<file path="src/rtl/pit_pkg.sv">
// Shared encodings for the Pending Interest Table lookup stage.
package pit_pkg;

    typedef enum logic [1:0] {
        OP_INTEREST = 2'b00,
        OP_DATA     = 2'b01,
        OP_RELEASE  = 2'b10,
        OP_RESERVED = 2'b11
    } pit_op_e;

    typedef enum logic [1:0] {
        IDLE    = 2'b00,
        SEARCH  = 2'b01,
        UPDATE  = 2'b10,
        RESPOND = 2'b11
    } pit_state_e;

    localparam int unsigned RECEIVED_BIT  = 11;
    localparam int unsigned REQUESTED_BIT = 10;
    localparam int unsigned ADDR_MSB      = 9;
    localparam int unsigned ADDR_LSB      = 0;

endpackage

</file>
<file path="src/rtl/pit_lookup.sv">
// PIT lookup: sequential name search over ENTRIES records, then insert/mark/release
// and return the {received, requested, slot address} entry word.
module pit_lookup
    import pit_pkg::*;
#(
    parameter int unsigned ENTRIES = 8,
    parameter int unsigned NAME_W  = 16,
    parameter int unsigned ADDR_W  = 10
) (
    input  logic                               clk,
    input  logic                               reset,
    input  logic                               req_valid,
    output logic                               req_ready,
    input  logic [1:0]                         req_op,
    input  logic [NAME_W-1:0]                  req_name,
    output logic                               resp_valid,
    output logic                               resp_hit,
    output logic                               resp_full,
    output logic [11:0]                        table_entry,
    output logic [$clog2(ENTRIES+1)-1:0]       occupancy
);

    localparam int unsigned IDX_W = $clog2(ENTRIES);
    localparam int unsigned OCC_W = $clog2(ENTRIES+1);
    localparam logic [IDX_W-1:0] LAST_IDX = IDX_W'(ENTRIES - 1);

    pit_state_e r_state, w_state_next;

    logic              r_valid [ENTRIES];
    logic [NAME_W-1:0] r_name  [ENTRIES];
    logic              r_rcvd  [ENTRIES];
    logic              r_reqd  [ENTRIES];

    pit_op_e           r_op;
    logic [NAME_W-1:0] r_key;
    logic [IDX_W-1:0]  r_idx;
    logic              r_hit_found, r_free_found;
    logic [IDX_W-1:0]  r_hit_idx, r_free_idx;

    logic              r_resp_hit, r_resp_full;
    logic [11:0]       r_entry;
    logic [OCC_W-1:0]  r_occ;

    logic [ADDR_W-1:0] w_hit_addr, w_free_addr;

    assign w_hit_addr  = ADDR_W'(r_hit_idx) << (ADDR_W - IDX_W);
    assign w_free_addr = ADDR_W'(r_free_idx) << (ADDR_W - IDX_W);

    function automatic logic [11:0] mk_entry(logic rcv, logic req, logic [ADDR_W-1:0] addr);
        logic [11:0] e;
        e = '0;
        e[RECEIVED_BIT]      = rcv;
        e[REQUESTED_BIT]     = req;
        e[ADDR_MSB:ADDR_LSB] = addr[ADDR_MSB:ADDR_LSB];
        return e;
    endfunction

    always_ff @(posedge clk or posedge reset) begin
        if (reset) begin
            r_state <= IDLE;
        end else begin
            r_state <= w_state_next;
        end
    end

    always_comb begin
        w_state_next = r_state;
        req_ready    = 1'b0;
        resp_valid   = 1'b0;
        unique case (r_state)
            IDLE: begin
                req_ready = 1'b1;
                if (req_valid) w_state_next = SEARCH;
            end
            SEARCH:  if (r_idx == LAST_IDX) w_state_next = UPDATE;
            UPDATE:  w_state_next = RESPOND;
            RESPOND: begin
                resp_valid   = 1'b1;
                w_state_next = IDLE;
            end
            default: w_state_next = IDLE;
        endcase
    end

    always_ff @(posedge clk or posedge reset) begin
        if (reset) begin
            for (int i = 0; i < ENTRIES; i++) begin
                r_valid[i] <= 1'b0;
                r_name[i]  <= '0;
                r_rcvd[i]  <= 1'b0;
                r_reqd[i]  <= 1'b0;
            end
            r_op         <= OP_INTEREST;
            r_key        <= '0;
            r_idx        <= '0;
            r_hit_found  <= 1'b0;
            r_free_found <= 1'b0;
            r_hit_idx    <= '0;
            r_free_idx   <= '0;
            r_resp_hit   <= 1'b0;
            r_resp_full  <= 1'b0;
            r_entry      <= '0;
            r_occ        <= '0;
        end else begin
            unique case (r_state)
                IDLE: begin
                    if (req_valid) begin
                        r_op         <= pit_op_e'(req_op);
                        r_key        <= req_name;
                        r_idx        <= '0;
                        r_hit_found  <= 1'b0;
                        r_free_found <= 1'b0;
                    end
                end
                SEARCH: begin
                    // First match latched sticks, so the lowest index wins.
                    if (r_valid[r_idx] && (r_name[r_idx] == r_key) && !r_hit_found) begin
                        r_hit_found <= 1'b1;
                        r_hit_idx   <= r_idx;
                    end
                    if (!r_valid[r_idx] && !r_free_found) begin
                        r_free_found <= 1'b1;
                        r_free_idx   <= r_idx;
                    end
                    r_idx <= r_idx + IDX_W'(1);
                end
                UPDATE: begin
                    r_resp_hit  <= 1'b0;
                    r_resp_full <= 1'b0;
                    r_entry     <= '0;
                    unique case (r_op)
                        OP_INTEREST: begin
                            if (r_hit_found) begin
                                r_reqd[r_hit_idx] <= 1'b1;
                                r_resp_hit        <= 1'b1;
                                r_entry <= mk_entry(r_rcvd[r_hit_idx], 1'b1, w_hit_addr);
                            end else if (r_free_found) begin
                                r_valid[r_free_idx] <= 1'b1;
                                r_name[r_free_idx]  <= r_key;
                                r_rcvd[r_free_idx]  <= 1'b0;
                                r_reqd[r_free_idx]  <= 1'b1;
                                r_entry <= mk_entry(1'b0, 1'b1, w_free_addr);
                                r_occ   <= r_occ + OCC_W'(1);
                            end else begin
                                r_resp_full <= 1'b1;
                            end
                        end
                        OP_DATA: begin
                            if (r_hit_found) begin
                                r_rcvd[r_hit_idx] <= 1'b1;
                                r_resp_hit        <= 1'b1;
                                r_entry <= mk_entry(1'b1, r_reqd[r_hit_idx], w_hit_addr);
                            end
                        end
                        OP_RELEASE: begin
                            if (r_hit_found) begin
                                r_valid[r_hit_idx] <= 1'b0;
                                r_resp_hit         <= 1'b1;
                                r_entry <= mk_entry(r_rcvd[r_hit_idx], r_reqd[r_hit_idx],
                                                    w_hit_addr);
                                r_occ   <= r_occ - OCC_W'(1);
                            end
                        end
                        default: ;
                    endcase
                end
                default: ;
            endcase
        end
    end

    assign resp_hit    = r_resp_hit;
    assign resp_full   = r_resp_full;
    assign table_entry = r_entry;
    assign occupancy   = r_occ;

endmodule
</file>
<file path="config.mk">
export PLATFORM = ihp-sg13g2
export DESIGN_NAME = pit_lookup
export DESIGN_NICKNAME = d
export VERILOG_FILES = /design/src/rtl/pit_pkg.sv /design/src/rtl/pit_lookup.sv
export SDC_FILE = /design/constraint.sdc
export NUM_CORES = 1
export LEC_CHECK = 0
export ABC_AREA = 1
export BUFFER_PORTS_ARGS = -buffer_cell sg13g2_buf_1
export CAP_MARGIN = 5
export CORE_ASPECT_RATIO = 0.6
export CORE_MARGIN = 24
export CORE_UTILIZATION = 45
export DETAILED_ROUTE_END_ITERATION = 8
export PLACE_DENSITY_LB_ADDON = 0.15
export SLEW_MARGIN = 20
export SYNTH_ARGS = -nofsm -noshare
export SYNTH_HDL_FRONTEND = slang
export SYNTH_SLANG_ARGS = --single-unit
</file>
<file path="constraint.sdc">
create_clock -name clk -period 8.5 [get_ports clk]
set_input_delay 0.85 -clock clk [delete_from_list [all_inputs] [get_ports clk]]
set_output_delay 0.85 -clock clk [all_outputs]
set_load 0.05 [all_outputs]
</file>
<file path="ihp-sg13g2_excerpts/config.mk">
# From ihp-sg13g2/config.mk (excerpt)
# The design's config.mk overrides what is set with ?=.
export DONT_USE_CELLS += \
sg13g2_lgcp_1 \
sg13g2_sighold \
sg13g2_slgcp_1 \
sg13g2_dfrbp_2
export IO_PLACER_V ?= Metal2
export IO_PLACER_H ?= Metal3
export MIN_ROUTING_LAYER    ?= Metal2
export MAX_ROUTING_LAYER    ?= Metal5
</file>
<file path="ihp-sg13g2_excerpts/tech.lef">
# From ihp-sg13g2/lef/sg13g2_tech.lef (excerpt)
LAYER Metal2
  TYPE ROUTING ;
  DIRECTION VERTICAL ;
  PITCH 0.48 ;
  WIDTH 0.20 ;
END Metal2
LAYER Metal3
  TYPE ROUTING ;
  DIRECTION HORIZONTAL ;
  PITCH 0.42 ;
  WIDTH 0.20 ;
END Metal3
LAYER Metal4
  TYPE ROUTING ;
  DIRECTION VERTICAL ;
  PITCH 0.48 ;
  WIDTH 0.20 ;
END Metal4
LAYER Metal5
  TYPE ROUTING ;
  DIRECTION HORIZONTAL ;
  PITCH 0.42 ;
  WIDTH 0.20 ;
END Metal5
# From ihp-sg13g2/lef/sg13g2_stdcell.lef (excerpt)
SITE CoreSite
  CLASS CORE ;
  SIZE 0.48 BY 3.78 ;
END CoreSite
</file>
<file path="ihp-sg13g2_excerpts/setRC.tcl">
# From ihp-sg13g2/setRC.tcl (excerpt)
# Resistance in kohm and capacitance in pF, per um of wire. Final timing uses extracted values instead.
set_layer_rc -layer Metal2 -resistance 2.53519E-03 -capacitance 1.69121E-04
set_layer_rc -layer Metal3 -resistance 1.54329E-03 -capacitance 1.82832E-04
set_layer_rc -layer Metal4 -resistance 6.31424E-04 -capacitance 1.66454E-04
set_layer_rc -layer Metal5 -resistance 6.84051E-04 -capacitance 8.57431E-05
set_wire_rc -signal -resistance 2.07259E-03 -capacitance 1.73072E-04
set_wire_rc -clock -resistance 2.48603E-03 -capacitance 1.44812E-04
</file>
<file path="ihp-sg13g2_excerpts/cells.lib">
/* Excerpt of the cell library that the flow read, with its values unchanged. Cells: for some kinds
   of gate, the type with the most instances after synthesis (run 1). Some cells of the worst setup
   path after layout (run 1) are included. Some of that path's arcs have their delay table, with
   only the index points near the path's slews and loads. The other tables are samples, cut to their
   first index points. Other cells, attributes and tables are omitted. */
/* ihp-sg13g2/lib/sg13g2_stdcell_typ_1p20V_25C.lib */
library (sg13g2_stdcell_typ_1p20V_25C) {
  delay_model : table_lookup;
  capacitive_load_unit (1,pf);
  leakage_power_unit : "1pW";
  time_unit : "1ns";
  voltage_unit : "1V";
  nom_temperature : 25;
  nom_voltage : 1.2;
  operating_conditions (sg13g2_stdcell_typ_1p20V_25C) {
    process : 1;
    temperature : 25;
    voltage : 1.2;
  }
  lu_table_template (TIMING_DELAY_7x7ds1) {
    variable_1 : input_net_transition;
    variable_2 : total_output_net_capacitance;
  }
  power_lut_template (passive_POWER_7x1ds1) {
    variable_1 : input_transition_time;
  }
  cell (sg13g2_a21oi_1) {
    area : 9.072;
    pin (Y) {
      direction : "output";
      function : "!((A1*A2)+B1)";
      timing () {
        related_pin : "A1";
        timing_sense : negative_unate;
        timing_type : combinational;
        cell_rise (TIMING_DELAY_7x7ds1) {
          index_1 ("0.0966, 0.174");
          index_2 ("0.001, 0.0234");
          values ( \
            "0.0726478, 0.211162", \
            "0.0867366, 0.238452" \
          );
        }
        cell_fall (TIMING_DELAY_7x7ds1) {
          index_1 ("0.0186, 0.0966");
          index_2 ("0.001, 0.0234, 0.039");
          values ( \
            "0.0394872, 0.134277, 0.198303", \
            "0.0686326, 0.176287, 0.240891" \
          );
        }
      }
    }
    pin (A1) {
      direction : "input";
      capacitance : 0.00301392;
    }
    pin (A2) {
      direction : "input";
      capacitance : 0.00304949;
    }
    pin (B1) {
      direction : "input";
      capacitance : 0.00287829;
    }
  }
  cell (sg13g2_buf_1) {
    area : 7.2576;
    pin (X) {
      direction : "output";
      function : "A";
      timing () {
        related_pin : "A";
        timing_sense : positive_unate;
        timing_type : combinational;
        cell_rise (TIMING_DELAY_7x7ds1) {
          index_1 ("0.0186, 0.0966, 0.174, 0.3294, 0.6408");
          index_2 ("0.039, 0.0648, 0.108");
          values ( \
            "0.158891, 0.230819, 0.350969", \
            "0.192875, 0.26469, 0.385024", \
            "0.214343, 0.286279, 0.406452", \
            "0.246186, 0.317797, 0.437829", \
            "0.292117, 0.363637, 0.483223" \
          );
        }
      }
    }
    pin (A) {
      direction : "input";
      capacitance : 0.00226339;
    }
  }
  cell (sg13g2_dfrbpq_1) {
    area : 48.9888;
    cell_leakage_power : 510.516;
    pin (Q) {
      direction : "output";
      function : "IQ";
      timing () {
        related_pin : "CLK";
        timing_sense : non_unate;
        timing_type : rising_edge;
        cell_rise (TIMING_DELAY_7x7ds1) {
          index_1 ("0.0186, 0.0966");
          index_2 ("0.0234, 0.039");
          values ( \
            "0.221556, 0.264872", \
            "0.259702, 0.303134" \
          );
        }
      }
    }
    pin (CLK) {
      direction : "input";
      capacitance : 0.00276968;
      internal_power () {
        rise_power (passive_POWER_7x1ds1) {
          index_1 ("0.0186, 0.0966, 0.174");
          values ( \
            "0.0110468, 0.0106605, 0.0106869" \
          );
        }
      }
    }
    pin (D) {
      direction : "input";
      capacitance : 0.00141962;
    }
    pin (RESET_B) {
      direction : "input";
      capacitance : 0.00508666;
    }
    ff (IQ,IQN) {
      clear : "RESET_B'";
      clocked_on : "CLK";
      next_state : "D";
    }
  }
  cell (sg13g2_inv_1) {
    area : 5.4432;
    cell_leakage_power : 63.0032;
    pin (Y) {
      direction : "output";
      function : "!(A)";
    }
    pin (A) {
      direction : "input";
      capacitance : 0.00286745;
    }
  }
  cell (sg13g2_nand2_1) {
    area : 7.2576;
    cell_leakage_power : 81.2456;
    pin (Y) {
      direction : "output";
      function : "!(A*B)";
    }
    pin (A) {
      direction : "input";
      capacitance : 0.00288593;
    }
    pin (B) {
      direction : "input";
      capacitance : 0.00297812;
    }
  }
  cell (sg13g2_nand2b_1) {
    area : 9.072;
    pin (Y) {
      direction : "output";
      function : "!(!A_N*B)";
      timing () {
        related_pin : "B";
        timing_sense : negative_unate;
        timing_type : combinational;
        cell_fall (TIMING_DELAY_7x7ds1) {
          index_1 ("0.174, 0.3294");
          index_2 ("0.001, 0.0234, 0.039");
          values ( \
            "0.0754259, 0.198831, 0.266945", \
            "0.0940075, 0.24977, 0.326231" \
          );
        }
      }
    }
    pin (A_N) {
      direction : "input";
      capacitance : 0.00224218;
    }
    pin (B) {
      direction : "input";
      capacitance : 0.00302537;
    }
  }
  cell (sg13g2_nand3_1) {
    area : 9.072;
    pin (Y) {
      direction : "output";
      function : "!(A*B*C)";
      timing () {
        related_pin : "B";
        timing_sense : negative_unate;
        timing_type : combinational;
        cell_fall (TIMING_DELAY_7x7ds1) {
          index_1 ("0.0186, 0.0966, 0.174");
          index_2 ("0.001, 0.0234");
          values ( \
            "0.0533148, 0.188643", \
            "0.0793009, 0.223065", \
            "0.0964369, 0.254611" \
          );
        }
      }
    }
    pin (A) {
      direction : "input";
      capacitance : 0.00287977;
    }
    pin (B) {
      direction : "input";
      capacitance : 0.00300949;
    }
    pin (C) {
      direction : "input";
      capacitance : 0.00297917;
    }
  }
  cell (sg13g2_nor2_1) {
    area : 7.2576;
    cell_leakage_power : 82.9235;
    pin (Y) {
      direction : "output";
      function : "!(A+B)";
      timing () {
        related_pin : "B";
        timing_sense : negative_unate;
        timing_type : combinational;
        cell_rise (TIMING_DELAY_7x7ds1) {
          index_1 ("0.0186, 0.0966");
          index_2 ("0.001, 0.0234");
          values ( \
            "0.0354437, 0.167884", \
            "0.0583183, 0.203188" \
          );
        }
      }
    }
    pin (A) {
      direction : "input";
      capacitance : 0.00304068;
    }
    pin (B) {
      direction : "input";
      capacitance : 0.00291906;
    }
  }
  cell (sg13g2_o21ai_1) {
    area : 9.072;
    cell_leakage_power : 126.64;
    pin (Y) {
      direction : "output";
      function : "!((A1+A2)*B1)";
    }
    pin (A1) {
      direction : "input";
      capacitance : 0.00337155;
    }
    pin (A2) {
      direction : "input";
      capacitance : 0.0033406;
    }
    pin (B1) {
      direction : "input";
      capacitance : 0.00320963;
    }
  }
}
</file>
== After elaboration in Yosys (flattened, before gate mapping) ==
Index checks and enable logic that the tools add are counted.

* Register bits after elaboration: 201
* Logic and storage cells: 160
* Latch bits: 0
* Bits in read-only memories: 0
* Memories: 0
* Input bits: 21
* Memory bits (writable): 0

* Add/subtract/negate cells: 3
* Multiply operators: 0
* Shift operators: 0
* Reductions and logical operators: 26
* Divide/modulo/power cells: 0
* Eq/ne operators: 15
* Multiplexer cells: 55
* Magnitude comparators: 5
* Bitwise logic cells: 12

{| class="wikitable"
|+ Operators by type and width
! kind !! count
|-
| $bwmux W128 || 1
|-
| $mux W8 || 8
|-
| $bmux W16 S3 || 1
|-
| $demux W16 S3 || 1
|-
| $mux W16 || 3
|-
| $mux W12 || 3
|-
| $pmux W12 S3 || 1
|-
| $or A8 B8 Y8 || 4
|-
| $pmux W8 S2 || 2
|-
| $mux W1 || 18
|-
| $and A8 B8 Y8 || 2
|-
| $eq A16 B16 Y1 || 1
|-
| $ne A2 B2 Y1 const B || 8
|-
| $not A8 Y8 || 2
|-
| $ge A4 B4 Y1 const B || 3
|-
| $mux W4 || 3
|-
| $not A3 Y4 || 3
|-
| $mux W11 || 1
|-
| $reduce_and A2 Y1 || 5
|-
| $reduce_and A5 Y1 || 2
|-
| $bmux W1 S3 || 3
|-
| $reduce_and A3 Y1 || 3
|-
| $lt A4 B1 Y1 const B || 2
|-
| $pmux W2 S4 || 1
|-
| other kinds (19) || 35
|}

== Longest topological paths before layout ==
Gate-level depths: netlist (run 1).

* Word-level depth: 10
* Mapped depth: 17

== Worst setup path after synthesis (run 1) ==
No wires, ideal clock.

* Path kind: register to output
* From: register r_state[0]
* To: output port req_ready
* Stages on the path, launching flop included: 3
* Path buffers: 1
* Setup slack: 7.036 ns
* Arrival time: 0.614 ns
* Data required time: 7.650 ns
* Cell sequence: dfrbpq_1 -> buf_1 -> nor2_1

* Longest elaborated chain between the ends: 2

{| class="wikitable"
|+ RTL lines
! item !! RTL line !! text
|-
| start: declaration || pit_lookup.sv:27 || <nowiki>pit_state_e r_state, w_state_next;</nowiki>
|-
| start signal: assignment || pit_lookup.sv:62 || <nowiki>r_state <= w_state_next;</nowiki>
|-
| $logic_not A2 Y1 || pit_lookup.sv:70 || <nowiki>unique case (r_state)</nowiki>
|-
| $mux W1 || pit_lookup.sv:70 ||
|-
| end: declaration || pit_lookup.sv:13 || <nowiki>output logic req_ready,</nowiki>
|}

No other way between the ends.

== Worst setup path after layout (run 1) ==
* From: register r_idx[2]
* To: register r_hit_found

* Longest elaborated chain between the ends: 9
* Elaborated cells on any way between the ends: 12

{| class="wikitable"
|+ RTL lines
! item !! RTL line !! text
|-
| start: declaration || pit_lookup.sv:36 || <nowiki>logic [IDX_W-1:0] r_idx;</nowiki>
|-
| start signal: assignment || pit_lookup.sv:125 || <nowiki>r_idx <= r_idx + IDX_W'(1);</nowiki>
|-
| $not A3 Y4 (implied by the code) (*) || pit_lookup.sv:117 || <nowiki>if (r_valid[r_idx] && (r_name[r_idx] == r_key) && !r_hit_found) begin</nowiki>
|-
| $bmux W16 S3 || pit_lookup.sv:117 ||
|-
| $mux W16 (implied by the code) (2 in a row) || pit_lookup.sv:117 ||
|-
| $eq A16 B16 Y1 || pit_lookup.sv:117 ||
|-
| $logic_and A1 B1 Y1 (*) (2 in a row) || pit_lookup.sv:117 ||
|-
| $ne A2 B2 Y1 (no source line) (*) || - ||
|-
| $reduce_and A3 Y1 (no source line) (*) || - ||
|-
| end signal: assignment || pit_lookup.sv:96 || <nowiki>r_hit_found <= 1'b0;</nowiki>
|-
| end signal: assignment || pit_lookup.sv:111 || <nowiki>r_hit_found <= 1'b0;</nowiki>
|-
| end signal: assignment || pit_lookup.sv:118 || <nowiki>r_hit_found <= 1'b1;</nowiki>
|-
| end: declaration || pit_lookup.sv:37 || <nowiki>logic r_hit_found, r_free_found;</nowiki>
|}

Every way passes the cells marked *; elsewhere a longest branch is shown, timed or not. The select of a mux whose other input is x is not followed.
A chain may end at the register's enable or synchronous reset.

== Use of the excerpt's cells after synthesis (run 1) ==
{| class="wikitable"
|+ Instances and area
! cell type !! count !! area (um^2)
|-
| nand2_1 || 276 || 2003.1
|-
| dfrbpq_1 || 194 || 9503.8
|-
| o21ai_1 || 172 || 1560.4
|-
| nor2_1 || 102 || 740.3
|-
| inv_1 || 100 || 544.3
|-
| a21oi_1 || 71 || 644.1
|-
| nand3_1 || 50 || 453.6
|-
| nand2b_1 || 37 || 335.7
|-
| buf_1 || 24 || 174.2
|-
| other types (24) || 195 || 2693.9
|-
| all cells || 1221 || 18653.4
|}

== Slew, load and delay along the final worst setup path (run 1) ==
Loads are pin plus wire capacitance. Wire resistance can move a delay away from a plain table lookup.

* Path kind: register to register
* Clock arrival at the launching flip-flop: 0.3760 ns

{| class="wikitable"
|+ Arcs
! cell type !! timing arc !! edges !! input wire delay (ns) !! input slew (ns) !! fanout !! load (pF) !! arc delay (ns) !! output arrival (ns)
|-
| dfrbpq_1 || CLK -> Q || rise -> rise || 0.0000 || 0.0292 || 2 || 0.0261 || 0.2341 || 0.6102
|-
| buf_1 || A -> X || rise -> rise || 0.0001 || 0.1116 || 8 || 0.0419 || 0.2049 || 0.8151
|-
| buf_1 || A -> X || rise -> rise || 0.0008 || 0.1760 || 8 || 0.0540 || 0.2558 || 1.0717
|-
| buf_1 || A -> X || rise -> rise || 0.0017 || 0.2246 || 8 || 0.0467 || 0.2455 || 1.3189
|-
| buf_1 || A -> X || rise -> rise || 0.0011 || 0.1955 || 8 || 0.0468 || 0.2398 || 1.5598
|-
| nand2b_1 || B -> Y || rise -> fall || 0.0013 || 0.1958 || 1 || 0.0069 || 0.1119 || 1.6731
|-
| nand3b_1 || B -> Y || fall -> rise || 0.0001 || 0.0710 || 1 || 0.0035 || 0.0561 || 1.7293
|-
| nand2_1 || A -> Y || rise -> fall || 0.0000 || 0.0521 || 1 || 0.0042 || 0.0547 || 1.7841
|-
| nand2_1 || A -> Y || fall -> rise || 0.0000 || 0.0412 || 2 || 0.0129 || 0.0661 || 1.8502
|-
| a21oi_1 || A1 -> Y || rise -> fall || 0.0002 || 0.0818 || 2 || 0.0116 || 0.1126 || 1.9631
|-
| nand2b_1 || A_N -> Y || fall -> fall || 0.0002 || 0.0906 || 1 || 0.0036 || 0.1036 || 2.0669
|-
| nor2_1 || B -> Y || fall -> rise || 0.0000 || 0.0422 || 1 || 0.0167 || 0.1379 || 2.2048
|-
| nand2_1 || A -> Y || rise -> fall || 0.0003 || 0.1533 || 1 || 0.0036 || 0.0773 || 2.2825
|-
| nor2_1 || B -> Y || fall -> rise || 0.0000 || 0.0555 || 1 || 0.0063 || 0.0791 || 2.3616
|-
| nand3_1 || B -> Y || rise -> fall || 0.0001 || 0.0736 || 1 || 0.0076 || 0.1136 || 2.4752
|-
| a21oi_1 || A1 -> Y || fall -> rise || 0.0001 || 0.1021 || 1 || 0.0018 || 0.0789 || 2.5543
|}

* Arrival time: 2.5543 ns
* Data required time: 8.7485 ns
* Setup slack: 6.1942 ns

==> reports/qor.yml, run 1 <==
grt_max_degree: 17
num-nets-final: 1379
cts-root-buf: "buf_8"
ant_nets: 0
synth_area_leaders: "dfrbpq_1 (51%), nand2_1 (11%), o21ai_1 (8.4%), nor2_1 (4.0%), a21oi_1 (3.5%)"
tap_cells: 0
vias_per_cell: 6.150
period_share_pct: 27.13
post_cts_resized: 0
synth-seq-cells: 194
muxShareOfSynthArea_pct: 0.09727
cp.arrival_ps: 2550
skew_ps: 4.745
worstSetupPathType: "flip-flop to flip-flop"
min_from: "occupancy[3]"
dieArea_um2: 63940
drt-total-wl_um: 38590
antenna_found_initial: 0
clock.fmax_ghz: 0.4337
grt.busiest_layer: "Metal3"
cp-endpoint: "r_hit_found"
r2r-end: "r_hit_found"
use_metal4_pct: 0
finalHoldViolations: 0
place.detailed.hpwl_um: 29330
path_buf_inv: 4
rsz0062_at_grt: "no"
reg2reg_setup_slack_ps: 6190
power_density_nw_per_um2: 167.5
drive_above_1_share_pct: 7.953
cp-startpoint: "r_idx[2]"
drt_iter0_markers: 308
yosys_warnings: 1
crit_cells: 15
fin_crit_ps: 2306
crit_chain: "buf_1 -> buf_1 -> buf_1 -> buf_1 -> nand2b_1 -> nand3b_1 -> nand2_1 -> nand2_1 -> a21oi_1 -> nand2b_1 -> nor2_1 -> nand2_1 -> nor2_1 -> nand3_1 -> a21oi_1"
ios: 41
htreeDepth: 5
setup-violations-final: 0
crit_fanout: 8
rr_startpoint: "r_idx[2]"
crit_top_cell: "buf_1"
crit_family: "buffers and inverters"
hold_path_class: "flip-flop to flip-flop"
routedWlPerCell_um: 28.42
synth_comb_area_leader: "simple AND/OR/NAND/NOR gates"
reg2regPathDepth: 15
leakagePower_nw: 1387
numClockSinks: 194
syn_area_per_cell_um2: 15.28
synth_compound_area_share_pct: 14.03
grt_usage_pct: 7.921
startpoint_type: "flip-flop"
clockBufferDepth: 3
critical-path-max-stage-delay_ps: 260
worst_pin_slew_ps: 555.4
cts_setup_buffers: 0
drv_cap: 0
violations: "max-fanout violations"
power_mw: 3.369
slew_viol_final: 0
start_util_pct: 45.84
cts-buffers-inserted: 49
critPathCaptureType: "flip-flop"
cts_tree: "built"
clk_pin_slew_ps: 30
ir_drop_mv: 4.730
netlist.area_leader.share_pct: 50.95
worst_ep_required_time_ps: 8750
die_h_um: 205.7
slew_headroom_pct: 77.85
setup_tns_ps: 0
drv_fanout: 1
yosysTopAreaCell: "dfrbpq_1"
yosys.area_share.simple_pct: 23.92
grt_pass1_wl_um: 59390
place_congestion: 0.4738
slowest_stage: "buf_1"
area_growth_pct: 7.830
yosysUniqueCellTypes: 33
core_area_um2: 40690
diodes: 0
synth_cells: 1221
synth-xor-area-share_pct: 0.8560
seq_area_frac_synth_pct: 50.95
grt_pass1_vias: 8877
synth_area_um2: 18650
dr_total_vias: 8352
portBuffers: 33
clkLatencyLatePin_ps: 370
holdBufCountCts: 0
metal2_usage_pct: 15.66
die_w_um: 310.8
grt_use_metal3_pct: 15.88
row_count: 41
status: "finished, violations left"
grt-ovfl-total: 0
dr.pass1.iters: 4
drcViolationCount: 0
## final cells by class
| cell class | instances | area (µm²) |
|---|---|---|
| multi-input cells | 840 | 7258 |
| flip-flops and latches | 194 | 9504 |
| clock inverters | 2 | 10.89 |
| repair buffers | 159 | 1154 |
| clock buffers | 49 | 1504 |
| fillers | 2382 | 20580 |
| tie cells | 7 | 50.80 |
| inverters | 107 | 633.2 |
## Yosys cell counts
master / count
nor2b_2: 2
a221oi_1: 1
buf_16: 6
nor2_2: 11
nor4_1: 1
buf_8: 14
and2_1: 1
a21o_1: 10
nand4_1: 3
inv_2: 5
nand2_1: 276
inv_16: 1
nor2b_1: 6
buf_2: 6
nor3_1: 31
nand2b_1: 37
buf_1: 24
nor2_1: 102
a21oi_1: 71
mux2_1: 1
o21ai_1: 172
buf_4: 29
inv_1: 100
dfrbpq_1: 194
a21oi_2: 9
nor3_2: 8
nand2_2: 22
nand3_1: 50
nand3b_1: 2
inv_8: 1
xnor2_1: 11
tielo: 1
a22oi_1: 13
## cell usage in the layout, fill, tap and decap left out
cell type  count
a21o_1        10
a21oi_1       71
a21oi_2        9
a221oi_1       1
a22oi_1       13
and2_1         1
buf_1        159
buf_16        16
buf_8         33
dfrbpq_1     194
inv_1        102
inv_16         1
inv_2          5
inv_8          1
mux2_1         1
nand2_1      276
nand2_2       22
nand2b_1      37
nand3_1       50
nand3b_1       2
nand4_1        3
nor2_1       102
nor2_2        11
nor2b_1        6
nor2b_2        2
nor3_1        31
nor3_2         8
nor4_1         1
o21ai_1      172
tielo          7
xnor2_1       11
## registers in the layout, summed over array words and instances, names as in the netlist
| name | count |
|---|---|
| resp_hit | 1 |
| r_free_idx | 3 |
| r_state | 2 |
| r_rcvd | 8 |
| table_entry | 5 |
| r_idx | 3 |
| r_reqd | 8 |
| r_valid | 8 |
| occupancy | 4 |
| resp_full | 1 |
| r_key | 16 |
| r_name | 128 |
| r_hit_idx | 3 |
| r_hit_found | 1 |
| r_free_found | 1 |
| r_op | 2 |
## through the flow
step	std cells	setup WS, ps	area [µm²]	utilization [%]	hold slack, ps
floorplan	1227	4152	18700	-	260.3
global placement	1307	5909	18600	45.71	274.6
detailed placement	1307	5864	18600	45.71	274.2
CTS	1358	6198	20110	49.43	284.0
global route	1358	5971	20110	49.43	294.8
finish	1358	6194	20110	49.43	278.5
## power by group
| part | switching (mW) | internal (mW) |
|---|---|---|
| clock | 0.288 | 0.559 |
| combinational | 0.601 | 0.280 |
| sequential | 0.0923 | 1.55 |
## worst min-delay path by stage
stage	to	slack [ps]	depth (start not counted)
after detailed placement	occupancy[3]	270	1
final	occupancy[3]	280	1
after CTS	r_reqd[2]	280	1
after global routing	r_reqd[2]	290	1
after global placement	occupancy[3]	270	1
after floorplan	r_reqd[6]	260	2
## kinds of logic after synthesis
logic type             Yosys count
XOR/XNOR                        11
buffers and inverters          186
flip-flops                     194
AO/OA/AOI/OAI                  276
other                            1
multiplexers                     1
AND/OR/NAND/NOR                552
## layer usage
| layer | part of all wire (%) | up-vias | wire (µm) |
|---|---|---|---|
| Metal1 | - | 4364 | - |
| Metal2 | 45 | 3891 | 17270 |
| Metal3 | 54 | 88 | 20890 |
| Metal4 | 1.0 | 9 | 386 |
| Metal5 | 0.12 | - | 46 |
No activity file was read; power rests on OpenSTA's default activity.
==> run 2, diff against run 1 <==
==> constraint.sdc (replaced) <==
create_clock -name clk -period 1.86 [get_ports clk]
set_input_delay 0.186 -clock clk [delete_from_list [all_inputs] [get_ports clk]]
set_output_delay 0.186 -clock clk [all_outputs]
set_load 0.05 [all_outputs]
==> reports/qor.yml, run 2 (synthesis results as in run 1) <==
status: "finished, violations left"
rsz0062_at_grt: "no"
top_layer: "Metal5"
cts-buffers-inserted: 49  # unchanged
wl_metal3_um: 21500  # +2.9%
crit_chain: "buf_8 -> buf_1 -> nand2_1 -> nand3_1 -> nand2_1 -> nand2_1 -> nand2_1 -> nand2_1 -> nand2_1 -> nor2_2 -> nand2_2 -> nor2b_2 -> nand4_1 -> nand2_1 -> nand2_1"
row_count: 41  # unchanged
skew_ps: 7.476  # +2.732 ps
ir_drop_mv: 17.74  # +280%
routedWlPerCell_um: 28.20  # -0.77%
clockBufferDepth: 3  # unchanged
ios: 41  # unchanged
slew_viol_final: 0  # unchanged
seqCellArea_um2: 9507  # about the same
grt_pass1_wl_um: 60800  # +2.4%
numClockSinks: 194  # unchanged
top_register: "r_name"
grt_pass1_vias: 8996  # +1.3%
grt_max_degree: 17  # unchanged
drive_above_1_share_pct: 10.84  # +2.9 points
setup-violations-final: 0  # unchanged
violations: "max-fanout violations"
startpoint_type: "flip-flop"
drt-total-wl_um: 39530  # +2.4%
slowest_stage: "dfrbpq_1"
drt_iter0_markers: 343  # +11%
grt-ovfl-total: 0  # unchanged
layout_commonest_cell: "nand2_1"
reg2reg_setup_slack_ps: 190  # -6000 ps
drv_fanout: 1  # unchanged
num-nets-final: 1423  # +3.2%
clk_pin_slew_ps: 30  # about the same
worst_ep_required_time_ps: 2120  # -6630 ps
dr_total_vias: 8524  # +2.1%
cp.arrival_ps: 1930  # -620 ps
largest_reg_flops: 128  # unchanged
vias_per_cell: 6.080  # -1.1%
htreeDepth: 5  # unchanged
period_share_pct: 89.79  # +63 points
finalHoldViolations: 0  # unchanged
leakagePower_nw: 1348  # -2.8%
cts-root-buf: "buf_8"
reg_top3: "r_name x128, r_key x16"
worst_pin_slew_ps: 470.2  # -85.27 ps
portBuffers: 33  # unchanged
ant_nets: 0  # unchanged
die_h_um: 205.7  # unchanged
tap_cells: 0  # unchanged
start_util_pct: 45.84  # unchanged
die_w_um: 310.8  # unchanged
drv_cap: 0  # unchanged
drcViolationCount: 0  # unchanged
place.detailed.hpwl_um: 30200  # +3.0%
antenna_found_initial: 0  # unchanged
fin_util_pct: 51.06  # +1.6 points
hold_path_class: "input port to flip-flop"
place_congestion: 0.4679  # -1.2%
reg2regPathDepth: 15  # unchanged
clkLatencyLatePin_ps: 380  # about the same
nFillCells: 2393  # +0.46%
cts_tree: "built"
critPathCaptureType: "flip-flop"
routed-wl-metal4_um: 489  # +27%
slew_headroom_pct: 81.25  # +3.4 points
worstSetupPathType: "flip-flop to flip-flop"
power_density_nw_per_um2: 748.2  # +350%
diodes: 0  # unchanged
grt_usage_pct: 8.157  # +0.24 points
crit_top_cell: "nand2_1"
critical-path-max-stage-delay_ps: 260  # about the same
mostFrequentLayoutCells: "nand2_1 (276), dfrbpq_1 (192), o21ai_1 (172), buf_1 (144), nor2_1 (102)"
holdPathStages: 3  # +2
clock.fmax_ghz: 0.5988  # +38%
core_area_um2: 40690  # unchanged
crit_fanout: 8  # unchanged
fin_crit_ps: 1670  # -635.7 ps
area_growth_pct: 11.39
multi_input_area_um2: 7258  # unchanged
drt-metal2-wl_um: 17540  # +1.6%
dr.pass1.iters: 4  # unchanged
dieArea_um2: 63940  # unchanged
setup_tns_ps: 0  # unchanged
==> run 2: cell count changes in the layout (fill, tap and decap cells not counted), sizes merged <==
cell | previous run | this run
buf | 208 | 234
dlygate4sd3 | 0 | 18
==> run 2: worst max-delay path: cells and delay by family, from the launching register on <==
kind / cells / cell delay (ps)
and+or+nand+nor: 13 / 980
DFF: 1 / 260
buffers and inverters: 2 / 310
==> run 2: worst paths after layout <==
kind | start | endpoint
worst min-delay path | req_valid | r_state[0]
worst max register to register | r_idx[2] | r_hit_idx[2]
min in group asynchronous | reset | occupancy[0]
worst max-delay path | r_idx[2] | r_hit_idx[2]
worst min register to register | occupancy[3] | occupancy[3]
max in group asynchronous | reset | r_name[27]
==> run 2: final cells by class <==
class	count	share of cell area, %
Sequential cell	194	45.76
Tie cell	7	0.2445
Timing Repair Buffer	203	8.706
Clock inverter	2	0.05239
Inverter	107	3.074
Multi-Input combinational cell	840	34.93
Clock buffer	49	7.239
==> run 2: report_power, final <==
| group | internal (mW) | switching (mW) |
|---|---|---|
| Clock | 2.56 | 1.33 |
| Combinational | 1.41 | 2.72 |
| Sequential | 7.08 | 0.456 |
| Total | 11.0 | 4.50 |
==> run 2: through the flow <==
stage / setup WS (ps) / hold slack, ps / std cells / power, mW / area [µm²]
after global placement: 149.3 / 270.1 / 1333 / 11.62 / 18960
after floorplan: 507.9 / 260.3 / 1227 / 10.68 / 18700
after CTS: 101.1 / 21.43 / 1402 / 15.55 / 20770
after global routing: 0.3082 / 21.03 / 1402 / 16.30 / 20780
after detailed placement: 119.8 / 273.7 / 1333 / 11.64 / 18960
final: 189.9 / 55.47 / 1402 / 15.55 / 20780
==> run 2: per-layer routing <==
metal / up-vias / global-route usage, %
Metal4: 2 / 0
Metal3: 79 / 16.37
Metal5: - / 0
Metal2: 3988 / 16.11
Metal1: 4455 / -
==> run 2: timing repair <==
action	4_1_cts	5_1_grt
endpoints found under the hold margin	18	0
hold buffers	18	0
resized for setup	0	4
setup buffers	0	0
setup endpoints to repair	0	4
==> run 3, diff against run 2 <==
--- a/config.mk
+++ b/config.mk
@@ -5,11 +5,13 @@
 export SDC_FILE = /design/constraint.sdc
 export NUM_CORES = 1
 export LEC_CHECK = 0
-export ABC_AREA = 1
+export ABC_AREA = 0
 export BUFFER_PORTS_ARGS = -buffer_cell sg13g2_buf_1
 export CAP_MARGIN = 5
+export CELL_PAD_IN_SITES_DETAIL_PLACEMENT = 0
+export CELL_PAD_IN_SITES_GLOBAL_PLACEMENT = 1
 export CORE_ASPECT_RATIO = 0.6
-export CORE_MARGIN = 24
+export CORE_MARGIN = 17
 export CORE_UTILIZATION = 45
 export DETAILED_ROUTE_END_ITERATION = 8
 export PLACE_DENSITY_LB_ADDON = 0.15
==> reports/qor.yml, run 3 <==
clkLatencyLatePin_ps: 380  # about the same
synth-seq-cells: 194  # unchanged
yosysTopAreaCell: "dfrbpq_1"
ys.flop_type: "dfrbpq_1"
dieArea_um2: 52880  # -17%
cp.arrival_ps: 2000  # +70 ps
status: "finished, violations left"
area_growth_pct: 12.45
min_from: "req_name[12]"
rsz0062_at_grt: "no"
power_density_nw_per_um2: 687.5  # -8.1%
critical-path-max-stage-delay_ps: 250  # about the same
routed-wl-metal4_um: 233  # -52%
crit_family: "multiplexers"
slowest_stage: "dfrbpq_1"
syn_area_per_cell_um2: 23.80  # +56%
grt_max_degree: 17  # unchanged
reg2reg_setup_slack_ps: 120  # -70 ps
clockBufferDepth: 3  # unchanged
core_area_um2: 37010  # -9.1%
synth_area_leaders: "dfrbpq_1 (56%), mux2_1 (19%), mux4_1 (6.9%), buf_1 (2.0%), nand2_1 (1.7%)"
grt_usage_pct: 8.016  # -0.14 points
holdPathStages: 2  # -1
wl_metal3_um: 16680  # -22%
dp.cells: 790  # -41%
dr.pass1.iters: 4  # unchanged
setup_tns_ps: 0  # unchanged
tap_cells: 0  # unchanged
drt_iter0_markers: 218  # -36%
ios: 41  # unchanged
clk_pin_slew_ps: 30  # about the same
numClockSinks: 194  # unchanged
drt-metal2-wl_um: 14520  # -17%
ant_nets: 0  # unchanged
top_register: "r_name"
layout_commonest_cell: "dfrbpq_1"
r2r-end: "r_hit_idx[1]"
synth_cells: 719  # -41%
crit_fanout: 8  # unchanged
drt-total-wl_um: 31430  # -20%
routedWlPerCell_um: 36.59  # +30%
path_buf_inv: 3  # +1
drv_fanout: 1  # unchanged
critPathCaptureType: "flip-flop"
worst_ep_required_time_ps: 2120  # about the same
startpoint_type: "flip-flop"
synth_area_um2: 17110  # -8.3%
ys_top_cells_by_count: "dfrbpq_1 (194), mux2_1 (180), buf_1 (47)"
start_util_pct: 46.24  # +0.40 points
yosys_warnings: 1  # unchanged
leakagePower_nw: 1254  # -7.0%
setup-violations-final: 0  # unchanged
mostFrequentLayoutCells: "dfrbpq_1 (193), mux2_1 (180), buf_1 (120), nand2_1 (39), buf_8 (37)"
worstSetupPathType: "flip-flop to flip-flop"
grt_pass1_vias: 6641  # -26%
die_w_um: 285.7  # -8.1%
skew_ps: 8.472  # +0.9952 ps
cts_tree: "built"
vias_per_cell: 6.782  # +12%
place_congestion: 0.4535  # -3.1%
synth.most_common_cell: "dfrbpq_1"
slew_headroom_pct: 83.79  # +2.5 points
hold_path_class: "input port to flip-flop"
drv_cap: 0  # unchanged
num-nets-final: 880  # -38%
diodes: 0  # unchanged
crit_chain: "buf_4 -> buf_1 -> mux4_1 -> mux2_1 -> xor2_1 -> nor3_2 -> nand4_1 -> buf_1 -> mux2_1"
dr_total_vias: 5826  # -32%
row_count: 39  # -4.9%
antenna_found_initial: 0  # unchanged
period_share_pct: 93.66  # +3.9 points
die_h_um: 185.1  # -10%
rr_startpoint: "r_idx[2]"
hold_path_end: "r_key[12]"
place.detailed.hpwl_um: 23440  # -22%
reg2regPathDepth: 9  # -6
drcViolationCount: 0  # unchanged
grt_pass1_wl_um: 48570  # -20%
cts-buffers-inserted: 49  # unchanged
drive_above_1_share_pct: 9.662  # -1.2 points
reg_top3: "r_name x128, r_key x16"
yosysUniqueCellTypes: 34  # +3.0%
cts-root-buf: "buf_8"
fin_crit_ps: 1742  # +72.03 ps
final_cells: 859  # -39%
ir_drop_mv: 7.430  # -58%
finalHoldViolations: 0  # unchanged
portBuffers: 33  # unchanged
worst_pin_slew_ps: 406.5  # -63.64 ps
seq_area_frac_synth_pct: 55.54  # +4.6 points
slew_viol_final: 0  # unchanged
largest_reg_flops: 128  # unchanged
netlist.area_leader.share_pct: 55.54  # +4.6 points
grt-ovfl-total: 0  # unchanged
fin_util_pct: 51.99  # +0.93 points
htreeDepth: 5  # unchanged
clock.fmax_ghz: 0.5740  # -4.1%
holdWs_ps: 27.97  # -27.50 ps
violations: "max-fanout violations"
[run 3: what timing repair did]
item | 4_1_cts | 5_1_grt
gates resized for setup | 0 | 2
hold endpoints to repair | 18 | 0
setup endpoints to repair | 0 | 3
hold buffers | 18 | 0
setup buffers | 0 | 0
[run 3: worst max path at each step]
stage / to / from / slack (ps) / cells past startpoint
after floorplan: r_hit_idx[1] / r_idx[2] / 430 / 9
after global placement: r_hit_idx[0] / r_idx[2] / 80 / 10
after detailed placement: r_hit_idx[1] / r_idx[2] / 100 / 9
after CTS: r_hit_idx[2] / r_idx[2] / 60 / 10
after global routing: r_hit_idx[2] / r_idx[2] / 4 / 10
final: r_hit_idx[1] / r_idx[2] / 120 / 9
[run 3: worst reg2reg max path: cells and delay by family, from the launching register on]
kind	cells	stage delay (ps)
multiplexers	3	520
buffers and inverters	3	490
flip-flops	1	250
XOR/XNOR	1	130
AND/OR/NAND/NOR	2	230
[run 3: area by class of cell]
| type | count | area [µm²] |
|---|---|---|
| timing repair buffer | 163 | 1493 |
| sequential | 194 | 9506 |
| fill | 1901 | 17770 |
| clock buffer | 49 | 1504 |
| multi-input combinational | 430 | 6595 |
| inverter | 14 | 81.65 |
| clock inverter | 2 | 10.89 |
| tie | 7 | 50.80 |
[run 3: cells by family (layout without fill, tap and decap cells)]
kind of cell              Yosys count  after routing  share of synthesized area [%]
AOI/OAI and AO/OA                  85             85                          4.874
muxes                             211            211                          25.99
and+or+nand+nor                   113            113                          5.896
xor gates and xnor gates           21             21                          1.781
other                               1              7                        0.04241
DFF                               194            194                          55.54
buffers and inverters              94            228                          5.874
[run 3: per-layer routing]
metal / track usage, % / vias up / share of wire [%]
Metal1: - / 3000 / -
Metal2: 16.55 / 2783 / 46
Metal3: 15.53 / 43 / 53
Metal4: 0 / 0 / 0.74
Metal5: 0 / - / 0
[run 3: per-stage QoR]
step | power [mW] | setup slack [ps] | instance area [µm²]
global placement | 9.381 | 81.95 | 17430
floorplan | 8.884 | 432.9 | 17160
detailed placement | 9.418 | 97.61 | 17430
finish | 13.23 | 117.8 | 19240
CTS | 13.27 | 63.83 | 19230
global route | 13.68 | 3.907 | 19240
[run 3: report_power, final]
| group | switching (mW) | internal [mW] |
|---|---|---|
| combinational | 1.27 | 1.48 |
| sequential | 0.330 | 6.30 |
| clock | 1.28 | 2.56 |
| total | 2.89 | 10.3 |
